==> src/rtl/sse_feeder_if.sv <==
// sse_feeder_if -- bundle of all non-clock signals of the SSE operand feeder.
//   Producer side : wr_en, wr_a, wr_b (pair writes into the FIFO)
//   Control side  : start, frame_len (frame request), next (consumer strobe)
//   Operand side  : A, B, stop, valid, done (pair presented to the SSE stage)
//   Status side   : full, empty, level, overflow, underrun
// Modports:
//   master -- drives writes/control, observes operands/status (the environment)
//   slave  -- the feeder itself
// AW must match the AW of the sse_feeder instance it is bound to.
interface sse_feeder_if #(
  parameter int AW = 4
);
  logic          wr_en;
  logic [31:0]   wr_a;
  logic [31:0]   wr_b;
  logic          start;
  logic [AW:0]   frame_len;
  logic          next;
  logic [31:0]   A;
  logic [31:0]   B;
  logic          stop;
  logic          valid;
  logic          done;
  logic          full;
  logic          empty;
  logic [AW:0]   level;
  logic          overflow;
  logic          underrun;

  modport master (
    output wr_en, wr_a, wr_b, start, frame_len, next,
    input  A, B, stop, valid, done, full, empty, level, overflow, underrun
  );

  modport slave (
    input  wr_en, wr_a, wr_b, start, frame_len, next,
    output A, B, stop, valid, done, full, empty, level, overflow, underrun
  );
endinterface

==> src/rtl/sse_feeder.sv <==
// sse_feeder -- buffers {reference, filter-output} sample pairs in a circular
// FIFO and presents them, one frame at a time, as A/B operands to a
// sum-of-squared-errors stage. Sample words pass through bit-exact.
// Ports:
//   clk  -- single clock, everything updates on its rising edge
//   rst  -- synchronous active-high reset, overrides every other input
//   bus  -- sse_feeder_if.slave: pair writes, frame start/length, consumer
//           next strobe, A/B operands with stop/valid/done, FIFO status and
//           sticky overflow/underrun flags
// Parameters:
//   DEPTH -- FIFO depth in pairs (power of two, 2..256)
//   AW    -- log2(DEPTH)
module sse_feeder #(
  parameter int DEPTH = 16,
  parameter int AW    = 4
) (
  input  logic        clk,
  input  logic        rst,
  sse_feeder_if.slave bus
);

  typedef enum logic [1:0] {
    IDLE   = 2'd0,
    PRIME  = 2'd1,
    STREAM = 2'd2,
    DONE   = 2'd3
  } state_t;

  localparam logic [AW:0]   DEPTH_L = (AW+1)'(DEPTH);
  localparam logic [AW:0]   ZERO_L  = '0;
  localparam logic [AW:0]   ONE_L   = (AW+1)'(1);
  localparam logic [AW-1:0] PTR_ONE = AW'(1);

  state_t        state_reg, state_next;

  logic [63:0]   mem [DEPTH];
  logic [AW-1:0] wr_ptr_reg;
  logic [AW-1:0] rd_ptr_reg;
  logic [AW:0]   level_reg;
  logic [AW:0]   remaining_reg;
  logic [31:0]   a_reg;
  logic [31:0]   b_reg;
  logic          overflow_reg;
  logic          underrun_reg;
  logic          pending_reg;
  logic          next_q_reg;

  logic          full;
  logic          empty;
  logic          next_edge;
  logic          len_ok;
  logic          rem_zero;
  logic          start_ok;
  logic          pop;
  logic          push;
  logic          underrun_evt;

  assign full      = (level_reg == DEPTH_L);
  assign empty     = (level_reg == ZERO_L);
  assign next_edge = bus.next & ~next_q_reg;
  assign len_ok    = (bus.frame_len != ZERO_L) && (bus.frame_len <= DEPTH_L);
  assign rem_zero  = (remaining_reg == ZERO_L);

  // A frame can only be launched from IDLE or DONE, so running frames are
  // never truncated by a stray start.
  assign start_ok  = bus.start && len_ok &&
                     ((state_reg == IDLE) || (state_reg == DONE));

  // A pending fetch (next arrived while the FIFO was empty) completes on the
  // first cycle data is available, with no further next edge required.
  assign pop = !empty &&
               ((state_reg == PRIME) ||
                ((state_reg == STREAM) && !rem_zero && (pending_reg || next_edge)));

  // The pop decision does not depend on wr_en, so a push into a full FIFO
  // can be accepted in the same cycle as a pop without a combinational loop.
  assign push = bus.wr_en && (!full || pop);

  assign underrun_evt = (state_reg == STREAM) && next_edge && !pending_reg &&
                        !rem_zero && empty;

  // Storage: no reset so it maps onto block RAM; reset discards contents by
  // clearing the pointers and level instead.
  always_ff @(posedge clk) begin
    if (push && !rst) begin
      mem[wr_ptr_reg] <= {bus.wr_a, bus.wr_b};
    end
  end

  // State register
  always_ff @(posedge clk) begin
    if (rst) begin
      state_reg <= IDLE;
    end else begin
      state_reg <= state_next;
    end
  end

  // Next-state logic
  always_comb begin
    state_next = state_reg;
    case (state_reg)
      IDLE:    if (start_ok) state_next = PRIME;
      PRIME:   if (!empty) state_next = STREAM;
      STREAM:  if (next_edge && !pending_reg && rem_zero) state_next = DONE;
      DONE:    if (start_ok) state_next = PRIME;
      default: state_next = IDLE;
    endcase
  end

  // Output logic
  always_comb begin
    bus.valid = 1'b0;
    bus.stop  = 1'b0;
    bus.done  = 1'b0;
    case (state_reg)
      STREAM: begin
        bus.valid = 1'b1;
        bus.stop  = rem_zero;
      end
      DONE: begin
        bus.valid = 1'b1;
        bus.stop  = 1'b1;
        bus.done  = 1'b1;
      end
      default: ;
    endcase
  end

  // FIFO pointers, occupancy, operand registers and frame bookkeeping
  always_ff @(posedge clk) begin
    if (rst) begin
      wr_ptr_reg    <= '0;
      rd_ptr_reg    <= '0;
      level_reg     <= '0;
      remaining_reg <= '0;
      a_reg         <= '0;
      b_reg         <= '0;
      overflow_reg  <= 1'b0;
      underrun_reg  <= 1'b0;
      pending_reg   <= 1'b0;
      next_q_reg    <= 1'b0;
    end else begin
      next_q_reg <= bus.next;

      if (push) begin
        wr_ptr_reg <= wr_ptr_reg + PTR_ONE;
      end

      case ({push, pop})
        2'b10:   level_reg <= level_reg + ONE_L;
        2'b01:   level_reg <= level_reg - ONE_L;
        default: level_reg <= level_reg;
      endcase

      if (pop) begin
        {a_reg, b_reg} <= mem[rd_ptr_reg];
        rd_ptr_reg     <= rd_ptr_reg + PTR_ONE;
        remaining_reg  <= remaining_reg - ONE_L;
      end else if (start_ok) begin
        remaining_reg  <= bus.frame_len;
      end

      if (underrun_evt) begin
        pending_reg <= 1'b1;
      end else if (pop) begin
        pending_reg <= 1'b0;
      end

      if (underrun_evt) begin
        underrun_reg <= 1'b1;
      end

      if (bus.wr_en && full && !pop) begin
        overflow_reg <= 1'b1;
      end
    end
  end

  assign bus.A        = a_reg;
  assign bus.B        = b_reg;
  assign bus.full     = full;
  assign bus.empty    = empty;
  assign bus.level    = level_reg;
  assign bus.overflow = overflow_reg;
  assign bus.underrun = underrun_reg;

endmodule

==> src/flat_wrapper.sv <==
// flat-port wrapper written by rule: the top's interface ports become plain ports
module sse_feeder_flat 
#(
  parameter int DEPTH = 16,
  parameter int AW    = 4
)
  (clk, rst, bus_wr_en, bus_wr_a, bus_wr_b, bus_start, bus_frame_len, bus_next, bus_A, bus_B, bus_stop, bus_valid, bus_done, bus_full, bus_empty, bus_level, bus_overflow, bus_underrun);
  sse_feeder_if #(.AW(AW)) bus_i ();
  input  logic clk;
  input  logic rst;
  input wire logic [$bits(bus_i.wr_en)-1:0] bus_wr_en;
  input wire logic [$bits(bus_i.wr_a)-1:0] bus_wr_a;
  input wire logic [$bits(bus_i.wr_b)-1:0] bus_wr_b;
  input wire logic [$bits(bus_i.start)-1:0] bus_start;
  input wire logic [$bits(bus_i.frame_len)-1:0] bus_frame_len;
  input wire logic [$bits(bus_i.next)-1:0] bus_next;
  output wire logic [$bits(bus_i.A)-1:0] bus_A;
  output wire logic [$bits(bus_i.B)-1:0] bus_B;
  output wire logic [$bits(bus_i.stop)-1:0] bus_stop;
  output wire logic [$bits(bus_i.valid)-1:0] bus_valid;
  output wire logic [$bits(bus_i.done)-1:0] bus_done;
  output wire logic [$bits(bus_i.full)-1:0] bus_full;
  output wire logic [$bits(bus_i.empty)-1:0] bus_empty;
  output wire logic [$bits(bus_i.level)-1:0] bus_level;
  output wire logic [$bits(bus_i.overflow)-1:0] bus_overflow;
  output wire logic [$bits(bus_i.underrun)-1:0] bus_underrun;
  assign bus_i.wr_en = bus_wr_en;
  assign bus_i.wr_a = bus_wr_a;
  assign bus_i.wr_b = bus_wr_b;
  assign bus_i.start = bus_start;
  assign bus_i.frame_len = bus_frame_len;
  assign bus_i.next = bus_next;
  assign bus_A = bus_i.A;
  assign bus_B = bus_i.B;
  assign bus_stop = bus_i.stop;
  assign bus_valid = bus_i.valid;
  assign bus_done = bus_i.done;
  assign bus_full = bus_i.full;
  assign bus_empty = bus_i.empty;
  assign bus_level = bus_i.level;
  assign bus_overflow = bus_i.overflow;
  assign bus_underrun = bus_i.underrun;
  sse_feeder #(.DEPTH(DEPTH), .AW(AW)) u_core (.clk(clk), .rst(rst), .bus(bus_i));
endmodule
==> config.mk <==
export PLATFORM = asap7
export DESIGN_NAME = sse_feeder_flat
export DESIGN_NICKNAME = d
export VERILOG_FILES = /design/src/rtl/sse_feeder_if.sv /design/src/rtl/sse_feeder.sv /design/src/flat_wrapper.sv
export SDC_FILE = /design/constraint.sdc
export NUM_CORES = 1
export LEC_CHECK = 0
export ABC_CLOCK_PERIOD_IN_PS = 1487
export BUFFER_PORTS_ARGS = -buffer_cell BUFx2_ASAP7_75t_R
export CAP_MARGIN = 20
export CORE_UTILIZATION = 50
export CORNER = WC
export CTS_CLUSTER_SIZE = 14
export DETAILED_ROUTE_END_ITERATION = 10
export PLACE_DENSITY = 0.68
export SYNTH_ARGS = -nofsm -noshare
export SYNTH_HDL_FRONTEND = slang
export SYNTH_SLANG_ARGS = --single-unit
export TNS_END_PERCENT = 100
==> constraint.sdc <==
# times in ps, capacitances in fF
create_clock -name clk -period 1487 [get_ports clk]
set_input_delay 297.4 -clock clk [delete_from_list [all_inputs] [get_ports clk]]
set_output_delay 297.4 -clock clk [all_outputs]
set_load 1 [all_outputs]
==> flow_summary.json, run 1 <==
{
  "cp_data_arrival_time_ps": 1043,
  "core_area_um2": 1590,
  "io_buffer_count": 149,
  "reg2reg_from": "u_core.state_reg[1]$_SDFFE_PP0P_",
  "netlist_area_um2": 802,
  "clk_pin_slew_ps": 20,
  "setup_tns_ps": 0,
  "routed_wl_mm": 21.8,
  "r2r_slack_ps": 592,
  "pwr_density_cell_nw_per_um2": 2710,
  "grt_max_degree": 113,
  "criticalPathCategory": "in -> reg",
  "ctsResizeCount": 0,
  "ant_nets": 0,
  "maxCapViolCount": 0,
  "wl_m2_mm": 7.94,
  "hpwl_mm": 11.0,
  "overflow": 0,
  "clockBufferDepth": 3,
  "drc": 0,
  "seqPwrFrac_pct": 40.8,
  "hold_slack_ps": 79.0,
  "yosysWarnings": 1,
  "largest_reg_flops": 1024,
  "post-route-period-util_pct": 61.6,
  "cts_root_buf": "BUFx8",
  "ys_seq_elements": 1112,
  "initial_core_util_pct": 50.5,
  "via_per_inst": 9.10,
  "ys_seq_area_share_pct": 40.5,
  "crit_path_start_kind": "input pin",
  "ir_worst_vdd_mv": 1.17,
  "dr_wl_m3_mm": 10.4,
  "hp-start": "u_core.bus.underrun$_SDFFE_PP0P_",
  "grt_pass1_wl_mm": 31.6,
  "period_minus_slack_ps": 917,
  "final_net_count": 6396,
  "comb_power_share_pct": 32.2,
  "multiInputGateArea_um2": 373,
  "register_area_um2": 324,
  "finClkSkew_ps": 16.6,
  "hold_class": "reg -> reg",
  "max_slew_margin_pct": 2.26,
  "wl_per_cell_um": 3.25,
  "required_ps": 1613,
  "p_sw_share_pct": 30.0,
  "syn_inst": 6708,
  "path_max_fanout": 68,
  "drive_above_1_share_pct": 20.5,
  "fmax_mhz": 1090,
  "endpoint_kind": "flip-flop",
  "synthDistinctLibCells": 40,
  "tritoncts": "built",
  "wl_m4_mm": 3.01,
  "syn_to_final_growth_pct": 1.21,
  "htree_num_levels": 3,
  "grt_pass1_vias": 52547,
  "drv_slew": 0,
  "rsz0062_at_grt": "no",
  "p_clk_share_pct": 27.0,
  "syn_nets": 6784,
  "dr_total_vias": 61103,
  "min_to": "u_core.bus.underrun$_SDFFE_PP0P_",
  "io_pins": 150,
  "rows": 147,
  "reg2reg_depth": 8,
  "track_usage_pct": 14.2,
  "synth_area_per_cell_um2": 0.119,
  "regMostFlops": "u_core.mem",
  "num_antenna_cells": 0,
  "fill_cells": 8045,
  "status": "completed",
  "dieArea_um2": 1770,
  "r2r-end": "u_core.mem[7][18]$_DFFE_PP_",
  "drtIter0Drc": 1573,
  "holdBufCountCts": 0,
  "hold_path_depth": 1,
  "die_w_um": 42.0,
  "die_h_um": 42.0,
  "power.switching_uw": 660,
  "insertion_delay_ps": 159,
  "tightest_slew_ps": 313,
  "numCtsBuffers": 89,
  "hold_viol_final": 0,
  "gp_congestion": 0.560,
  "p_leak_nw": 10700,
  "clock-sinks": 1112,
  "internal-power_mw": 1.53,
  "drt_first_pass_iters": 5,
  "cts_setup_buffers": 0,
  "setup_viol_count_final": 0
}
==> power by group through the flow <==
stage	registers (mW)	logic, mW	clock network (mW)
6_report	0.899	0.710	0.594
5_1_grt	0.902	0.740	0.615
4_1_cts	0.899	0.702	0.593
2_1_floorplan	0.909	0.621	0
3_5_place_dp	0.920	0.699	0
3_3_place_gp	0.919	0.696	0
==> kinds of logic (layout without fill, tap and decap cells) <==
family	after synthesis	after routing	share of synthesized area [%]
adder cells (fa/ha/maj)	2	2	0.0509
AND/OR/NAND/NOR	1919	1919	23.0
buffers and inverters	1864	1505	13.1
flip-flops	1112	1112	40.5
AO/OA/AOI/OAI	1806	1806	23.4
XOR/XNOR	5	5	0.102
==> per-layer routing <==
metal	part of all wire [%]	GRT usage [%]
M2	36	34.3
M3	48	28.9
M4	14	3.88
M5	1.9	2.14
M6	0.21	0.280
M7	0	0
==> cell usage after synthesis (all sizes together) <==
master	instances	area, um^2
BUF	741	55.6
NOR2	9	0.846
AOI221	18	3.67
OR2	6	0.525
INV	1123	49.1
AND3	115	10.2
FA	2	0.408
AOI22	98	14.3
OR3	186	16.3
AO31	2	0.467
OA211	318	37.1
AND5	2	0.233
OAI22	1	0.146
XNOR2	4	0.656
AO221	1	0.146
AOI211	4	0.700
DFFHQN	1112	324
OR4	4	0.408
AO21	1245	113
AO32	3	0.350
AND2	209	18.3
OR5	2	0.233
NAND2	352	30.8
NAND3	3	0.875
OA31	50	10.9
AO22	1	0.131
XOR2	1	0.160
AND4	1028	105
OA21	57	5.82
OAI21	3	0.350
NOR3	3	0.481
AOI21	5	0.583
==> critical path, cell delays in order <==
cell    delay [ps]
BUFx2           62
INVx3           81
AND3x1          79
BUFx5           96
BUFx5          124
BUFx2          156
AND4x1          75
AO21x2          28
==> per-stage QoR <==
step | power, mW | util [%] | std cells | area (um^2) | setup WS (ps)
floorplan | 1.53 | - | 6708 | 802 | 658
global placement | 1.61 | 49.1 | 6595 | 779 | 440
detailed placement | 1.62 | 49.1 | 6595 | 779 | 436
CTS | 2.19 | 51.1 | 6715 | 811 | 605
global route | 2.26 | 51.2 | 6717 | 811 | 572
finish | 2.20 | 51.2 | 6717 | 811 | 570
==> worst max-delay path by stage <==
stage	startpoint	to	slack, ps	cells past startpoint
floorplan	bus_next	u_core.bus.level[3]$_SDFFE_PP0P_	658	11
global placement	rst	u_core.mem[4][8]$_DFFE_PP_	440	8
detailed placement	rst	u_core.mem[8][61]$_DFFE_PP_	436	8
CTS	rst	u_core.mem[8][61]$_DFFE_PP_	605	8
global route	rst	u_core.mem[8][61]$_DFFE_PP_	572	8
finish	rst	u_core.mem[8][61]$_DFFE_PP_	570	8
==> layout by cell type (no fill, tap or decap), types with 18 or more instances in the layout <==
| master | synthesis | final |
|---|---|---|
| AND4x1 | 1028 | 1028 |
| BUFx16f | 0 | 87 |
| INVx1 | 1122 | 1117 |
| BUFx5 | 0 | 41 |
| NAND2x1 | 352 | 352 |
| AO21x2 | 257 | 257 |
| DFFHQNx1 | 1112 | 1108 |
| OR3x1 | 186 | 186 |
| OA211x2 | 318 | 318 |
| BUFx2 | 671 | 197 |
| AND2x2 | 209 | 209 |
| AO21x1 | 988 | 988 |
| OA31x2 | 50 | 50 |
| OA21x2 | 57 | 57 |
| BUFx3 | 55 | 30 |
| AND3x1 | 114 | 114 |
| AOI22x1 | 98 | 98 |
| AOI221x1 | 18 | 18 |
==> layout make-up <==
| cell class | instances | area share [%] |
|---|---|---|
| clock buffers | 118 | 3.77 |
| multi-input cells | 3732 | 45.9 |
| clock inverters | 2 | 0.0863 |
| well taps | 368 | 1.32 |
| flip-flops and latches | 1112 | 40.0 |
| inverters | 1123 | 6.08 |
| repair buffers | 262 | 2.83 |
Power figures use the tool's default switching activity.
==> inputs of run 2 (changes only) <==
ABC_AREA = 1   (was default)
ABC_CLOCK_PERIOD_IN_PS = 764   (was 1487)
PLACE_DENSITY = 0.71   (was 0.68)
clock period = 764 ps   (was 1487 ps; I/O delays follow)
==> run 2 against run 1 <==
- critical path depth up 3
- the run now ends with max-slew violations unresolved
- largest power group unchanged
- synthesized cell count down 5.3%
- first-iteration DRC count down 29%
- utilization is 0.42 points higher
- clock power rose by 92%
==> flow_summary.json, run 2 <==
{
  "status": "complete, but fails checks",
  "failed_checks": "max-slew violations",
  "path_max_fanout": 43,
  "rows": 149,
  "synth_common_cells": "2123 x OAI21x1, 1187 x INVx1, 1112 x DFFHQNx1, 438 x AO21x1, 307 x OA21x2",
  "p_leak_nw": 11000,
  "fmax_mhz": 1470,
  "track_usage_pct": 13.0,
  "gp_congestion": 0.560,
  "clk_pin_slew_ps": 21,
  "ir_worst_vdd_mv": 2.34,
  "io_pins": 150,
  "hold_path_depth": 3,
  "synth.largest_area_cell": "DFFHQNx1",
  "ys_seq_elements": 1112,
  "yosysWarnings": 1,
  "via_per_inst": 8.76,
  "path_cells": "NAND2x2 > NOR2x2 > AOI21x1 > AOI21x1 > AOI21x1 > AND2x4 > NAND2x2 > BUFx6f > BUFx5 > OAI21x1 > OAI21x1",
  "fin_util_pct": 51.6,
  "hpwl_mm": 11.1,
  "synthDistinctLibCells": 31,
  "crit_path_start_kind": "flip-flop",
  "pwr_density_cell_nw_per_um2": 4920,
  "dr_total_vias": 57785,
  "clock-sinks": 1112,
  "reg2reg_from": "u_core.remaining_reg[0]$_SDFFE_PP0P_",
  "setup_viol_count_final": 0,
  "grt_pass1_wl_mm": 29.6,
  "reg2reg_depth": 11,
  "async_reset_ff_share_pct": 0,
  "cts_setup_buffers": 0,
  "synth.most_common_cell": "OAI21x1",
  "endpoint_kind": "flip-flop",
  "drive_above_1_share_pct": 14.5,
  "syn_inst": 6350,
  "ctsResizeCount": 0,
  "synth_area_per_cell_um2": 0.130,
  "final_net_count": 6275,
  "cp_data_arrival_time_ps": 821,
  "cts_root_buf": "BUFx8",
  "grt_max_degree": 81,
  "ys_seq_area_share_pct": 39.4,
  "largest_reg_flops": 1024,
  "insertion_delay_ps": 164,
  "hold_class": "in -> reg",
  "grt_pass1_vias": 50123,
  "slowest_stage": "DFFHQNx1",
  "hold_viol_final": 0,
  "ant_nets": 0,
  "path_common_cell": "AOI21x1",
  "rsz0062_at_grt": "no",
  "wl_per_cell_um": 3.02,
  "synth.top_cell.area_share_pct": 39.4,
  "drc": 0,
  "max_slew_margin_pct": -5.36,
  "initial_core_util_pct": 50.5,
  "core_area_um2": 1630,
  "dr_wl_m3_mm": 9.80,
  "syn_to_final_growth_pct": 2.15,
  "drt_first_pass_iters": 4,
  "routed_wl_mm": 20.0,
  "crit_family": "compound AO/OA/AOI/OAI gates",
  "finClkSkew_ps": 19.0,
  "required_ps": 902,
  "netlist_area_um2": 823,
  "r2r_slack_ps": 82,
  "num_antenna_cells": 0,
  "die_w_um": 42.6,
  "holdBufCountCts": 0,
  "final_common_cell": "OAI21x1",
  "period_minus_slack_ps": 682,
  "final_cell_mix": "2123 x OAI21x1, 1180 x INVx1, 1108 x DFFHQNx1, 438 x AO21x1, 307 x OA21x2",
  "synth_ff_type": "DFFHQNx1",
  "clockBufferDepth": 3,
  "tritoncts": "built",
  "io_buffer_count": 149,
  "dieArea_um2": 1810,
  "overflow": 0,
  "criticalPathCategory": "reg -> reg",
  "hp-start": "bus_frame_len[3]",
  "htree_num_levels": 3,
  "tightest_slew_ps": 337,
  "wl_m4_mm": 2.42,
  "setup_tns_ps": 0,
  "numCtsBuffers": 89,
  "maxCapViolCount": 0,
  "regMostFlops": "u_core.mem",
  "drtIter0Drc": 1113,
  "r2r-end": "u_core.mem[8][58]$_DFFE_PP_",
  "slowest_delay_ps": 109,
  "syn_nets": 6426,
  "post-route-period-util_pct": 89.3,
  "die_h_um": 42.6,
  "synth_area_leaders": "DFFHQNx1 39%, OAI21x1 30%, INVx1 6.3%",
  "path_buf_inv": 2,
  "drv_slew": 33,
  "min_to": "u_core.remaining_reg[3]$_SDFFE_PP0P_",
  "wl_m2_mm": 7.35
}
-- run 2: routing by layer --
layer / track usage, % / vias to the layer above / share of wire [%]
M1: - / 20722 / -
M2: 32.3 / 32625 / 37
M3: 27.0 / 4118 / 49
M4: 2.16 / 316 / 12
M5: 1.71 / 4 / 1.9
M6: 0 / 0 / 0
M7: 0 / - / 0
-- run 2: report_power, final --
part / switching, mW / internal [mW]
clock: 0.505 / 0.638
combinational: 0.677 / 0.584
sequential: 0.0703 / 1.65
total: 1.25 / 2.87
-- run 2: cells by family after synthesis --
family | Yosys count | synth area share [%]
AOI/OAI and AO/OA | 3189 | 44.4
xor gates and xnor gates | 2 | 0.0390
adders and majority gates | 2 | 0.0496
buffers and inverters | 1793 | 13.2
DFF | 1112 | 39.4
and+or+nand+nor | 252 | 2.82
-- run 2: worst max-delay path by stage --
stage                                       endpoint  depth (start not counted)                                  from
CTS                     u_core.mem[15][11]$_DFFE_PP_                         10  u_core.remaining_reg[0]$_SDFFE_PP0P_
global placement         u_core.mem[8][58]$_DFFE_PP_                         11                              bus_next
global route            u_core.mem[12][61]$_DFFE_PP_                         11  u_core.remaining_reg[0]$_SDFFE_PP0P_
floorplan           u_core.bus.level[3]$_SDFFE_PP0P_                         15  u_core.remaining_reg[0]$_SDFFE_PP0P_
finish                   u_core.mem[8][58]$_DFFE_PP_                         11  u_core.remaining_reg[0]$_SDFFE_PP0P_
detailed placement      u_core.mem[12][60]$_DFFE_PP_                         11                              bus_next
-- run 2: final cells by class --
| type | instances | area (um^2) |
|---|---|---|
| clock buffers | 112 | 29.5 |
| clock inverters | 6 | 1.40 |
| fillers | 8195 | 789 |
| inverters | 1188 | 52.3 |
| multi-input cells | 3445 | 390 |
| flip-flops and latches | 1112 | 324 |
| well taps | 373 | 10.9 |
| repair buffers | 363 | 32.2 |
-- run 2: per-stage QoR --
step	hold WS [ps]	area [um^2]	power (mW)	setup WS, ps	instances
6_report	30.6	840	4.14	81.6	6599
5_1_grt	17.5	840	4.25	66.4	6599
4_1_cts	17.9	840	4.14	94.6	6599
3_5_place_dp	88.8	810	3.03	88.0	6481
3_3_place_gp	88.2	810	3.02	91.8	6481
2_1_floorplan	87.0	823	2.83	127	6350
-- run 2: worst reg2reg max path, stage delays in order, from the launching register on --
cell and delay [ps]:
DFFHQNx1 109, NAND2x2 46, NOR2x2 38, AOI21x1 45, AOI21x1 30, AOI21x1 44
AND2x4 56, NAND2x2 30, BUFx6f 66, BUFx5 111, OAI21x1 56, OAI21x1 26
==> inputs of run 3 (changes only) <==
GPL_TIMING_DRIVEN = 1   (was default)
PLACE_DENSITY = default   (was 0.71)
PLACE_DENSITY_LB_ADDON = 0.12   (was default)
==> run 3 against run 2 <==
- the run now ends clean
- fmax is 3.9% lower
- critical path depth is 1 lower
- clock-buffer cell count is 11 higher
- clock skew is 0.78 ps lower
- register-to-register slack worse by 28 ps
==> flow_summary.json, run 3 (synthesized netlist as in run 2, its figures left out) <==
{
  "status": "completed",
  "dr_total_vias": 57492,
  "dieArea_um2": 1810,
  "setup_viol_count_final": 0,
  "tritoncts": "built",
  "path_max_fanout": 13,
  "clockBufferDepth": 3,
  "routed_wl_mm": 21.0,
  "drt_first_pass_iters": 5,
  "drv_slew": 0,
  "criticalPathCategory": "reg -> reg",
  "maxCapViolCount": 0,
  "drive_above_1_share_pct": 14.8,
  "path_cells": "NAND2x2 > NOR2x2 > AOI21x1 > AOI21x1 > AOI21x1 > AND2x4 > NAND2x2 > OR2x2 > BUFx2 > OAI21x1",
  "io_buffer_count": 149,
  "hold_class": "in -> reg",
  "ctsResizeCount": 0,
  "required_ps": 884,
  "cts_setup_buffers": 0,
  "crit_path_start_kind": "flip-flop",
  "max_slew_margin_pct": 15.8,
  "fill_cells": 8673,
  "htree_num_levels": 3,
  "hold_slack_ps": 36.8,
  "num_antenna_cells": 0,
  "track_usage_pct": 13.6,
  "post-route-period-util_pct": 93.0,
  "rows": 149,
  "gp_congestion": 0.548,
  "slowest_stage": "DFFHQNx1",
  "pwr_density_cell_nw_per_um2": 4930,
  "clock-sinks": 1112,
  "die_w_um": 42.6,
  "final_cell_mix": "2123 x OAI21x1, 1180 x INVx1, 1108 x DFFHQNx1, 438 x AO21x1, 307 x OA21x2",
  "endpoint_kind": "flip-flop",
  "p_leak_nw": 11100,
  "insertion_delay_ps": 159,
  "r2r_slack_ps": 54,
  "final_common_cell": "OAI21x1",
  "drc": 0,
  "tightest_slew_ps": 269,
  "initial_core_util_pct": 50.5,
  "hold_viol_final": 0,
  "regMostFlops": "u_core.mem",
  "grt_max_degree": 75,
  "instances_no_fill": 6620,
  "via_per_inst": 8.68,
  "largest_reg_flops": 1024,
  "ant_nets": 0,
  "final_net_count": 6289,
  "drtIter0Drc": 932,
  "cp_data_arrival_time_ps": 831,
  "ir_worst_vdd_mv": 2.70,
  "p_total_mw": 4.16,
  "slowest_delay_ps": 108,
  "overflow": 0,
  "rsz0062_at_grt": "no",
  "cts_root_buf": "BUFx8",
  "grt_pass1_vias": 49829,
  "syn_to_final_growth_pct": 2.46,
  "hpwl_mm": 11.6,
  "setup_tns_ps": 0,
  "finClkSkew_ps": 18.2,
  "die_h_um": 42.6,
  "wl_per_cell_um": 3.17,
  "numCtsBuffers": 89,
  "grt_pass1_wl_mm": 30.6,
  "clk_pin_slew_ps": 19,
  "dp_cells": 6495,
  "io_pins": 150,
  "core_area_um2": 1630,
  "fmax_mhz": 1410,
  "holdBufCountCts": 0,
  "path_common_cell": "AOI21x1",
  "period_minus_slack_ps": 710
}
run 3: path summary, 6_finish.rpt:
kind / startpoint / to / depth (start not counted)
worst max-delay path: u_core.remaining_reg[0]$_SDFFE_PP0P_ / u_core.mem[6][25]$_DFFE_PP_ / 10
worst max register to register: u_core.remaining_reg[0]$_SDFFE_PP0P_ / u_core.mem[6][25]$_DFFE_PP_ / 10
worst min register to register: u_core.mem[14][38]$_DFFE_PP_ / u_core.mem[14][38]$_DFFE_PP_ / 3
worst min-delay path: bus_next / u_core.next_q_reg$_SDFF_PP0_ / 2
run 3: critical path, delay by kind of cell, from the launching register on:
family          cells  cell delay (ps)
compound gates      4              173
simple gates        5              295
buf+inv             1               81
flops               1              108
run 3: metrics by stage:
step | cell area (um^2) | worst slack [ps] | util, %
2_1_floorplan | 823 | 127 | -
6_report | 843 | 53.7 | 51.7
3_5_place_dp | 811 | 65.5 | 49.8
3_3_place_gp | 811 | 67.6 | 49.8
5_1_grt | 843 | 34.9 | 51.7
4_1_cts | 843 | 60.7 | 51.7
run 3: layout make-up:
type                       instances  area, um^2  area share (%)
clock buffer                     123        31.0            3.67
timing repair buffer             377        34.0            4.04
clock inverter                     2       0.700          0.0830
sequential                      1112         324            38.5
multi-input combinational       3445         390            46.2
inverter                        1188        52.3            6.20
tap                              373        10.9            1.29
run 3: metal layers:
| metal | vias up | track usage [%] | part of all wire (%) | routed length (um) |
|---|---|---|---|---|
| M7 | - | 0 | 0 | 0 |
| M2 | 33168 | 33.6 | 39 | 8270 |
| M5 | 2 | 1.70 | 1.4 | 301 |
| M6 | 0 | 0 | 0 | 0 |
| M4 | 289 | 1.91 | 9.0 | 1890 |
| M3 | 3276 | 28.9 | 50 | 10500 |
| M1 | 20757 | - | - | - |
run 3: power by group:
group          switching, mW  internal (mW)  total (mW)
clock network          0.504          0.658        1.16
logic                  0.683          0.583        1.27
registers             0.0704           1.65        1.72
total                   1.26           2.89        4.16
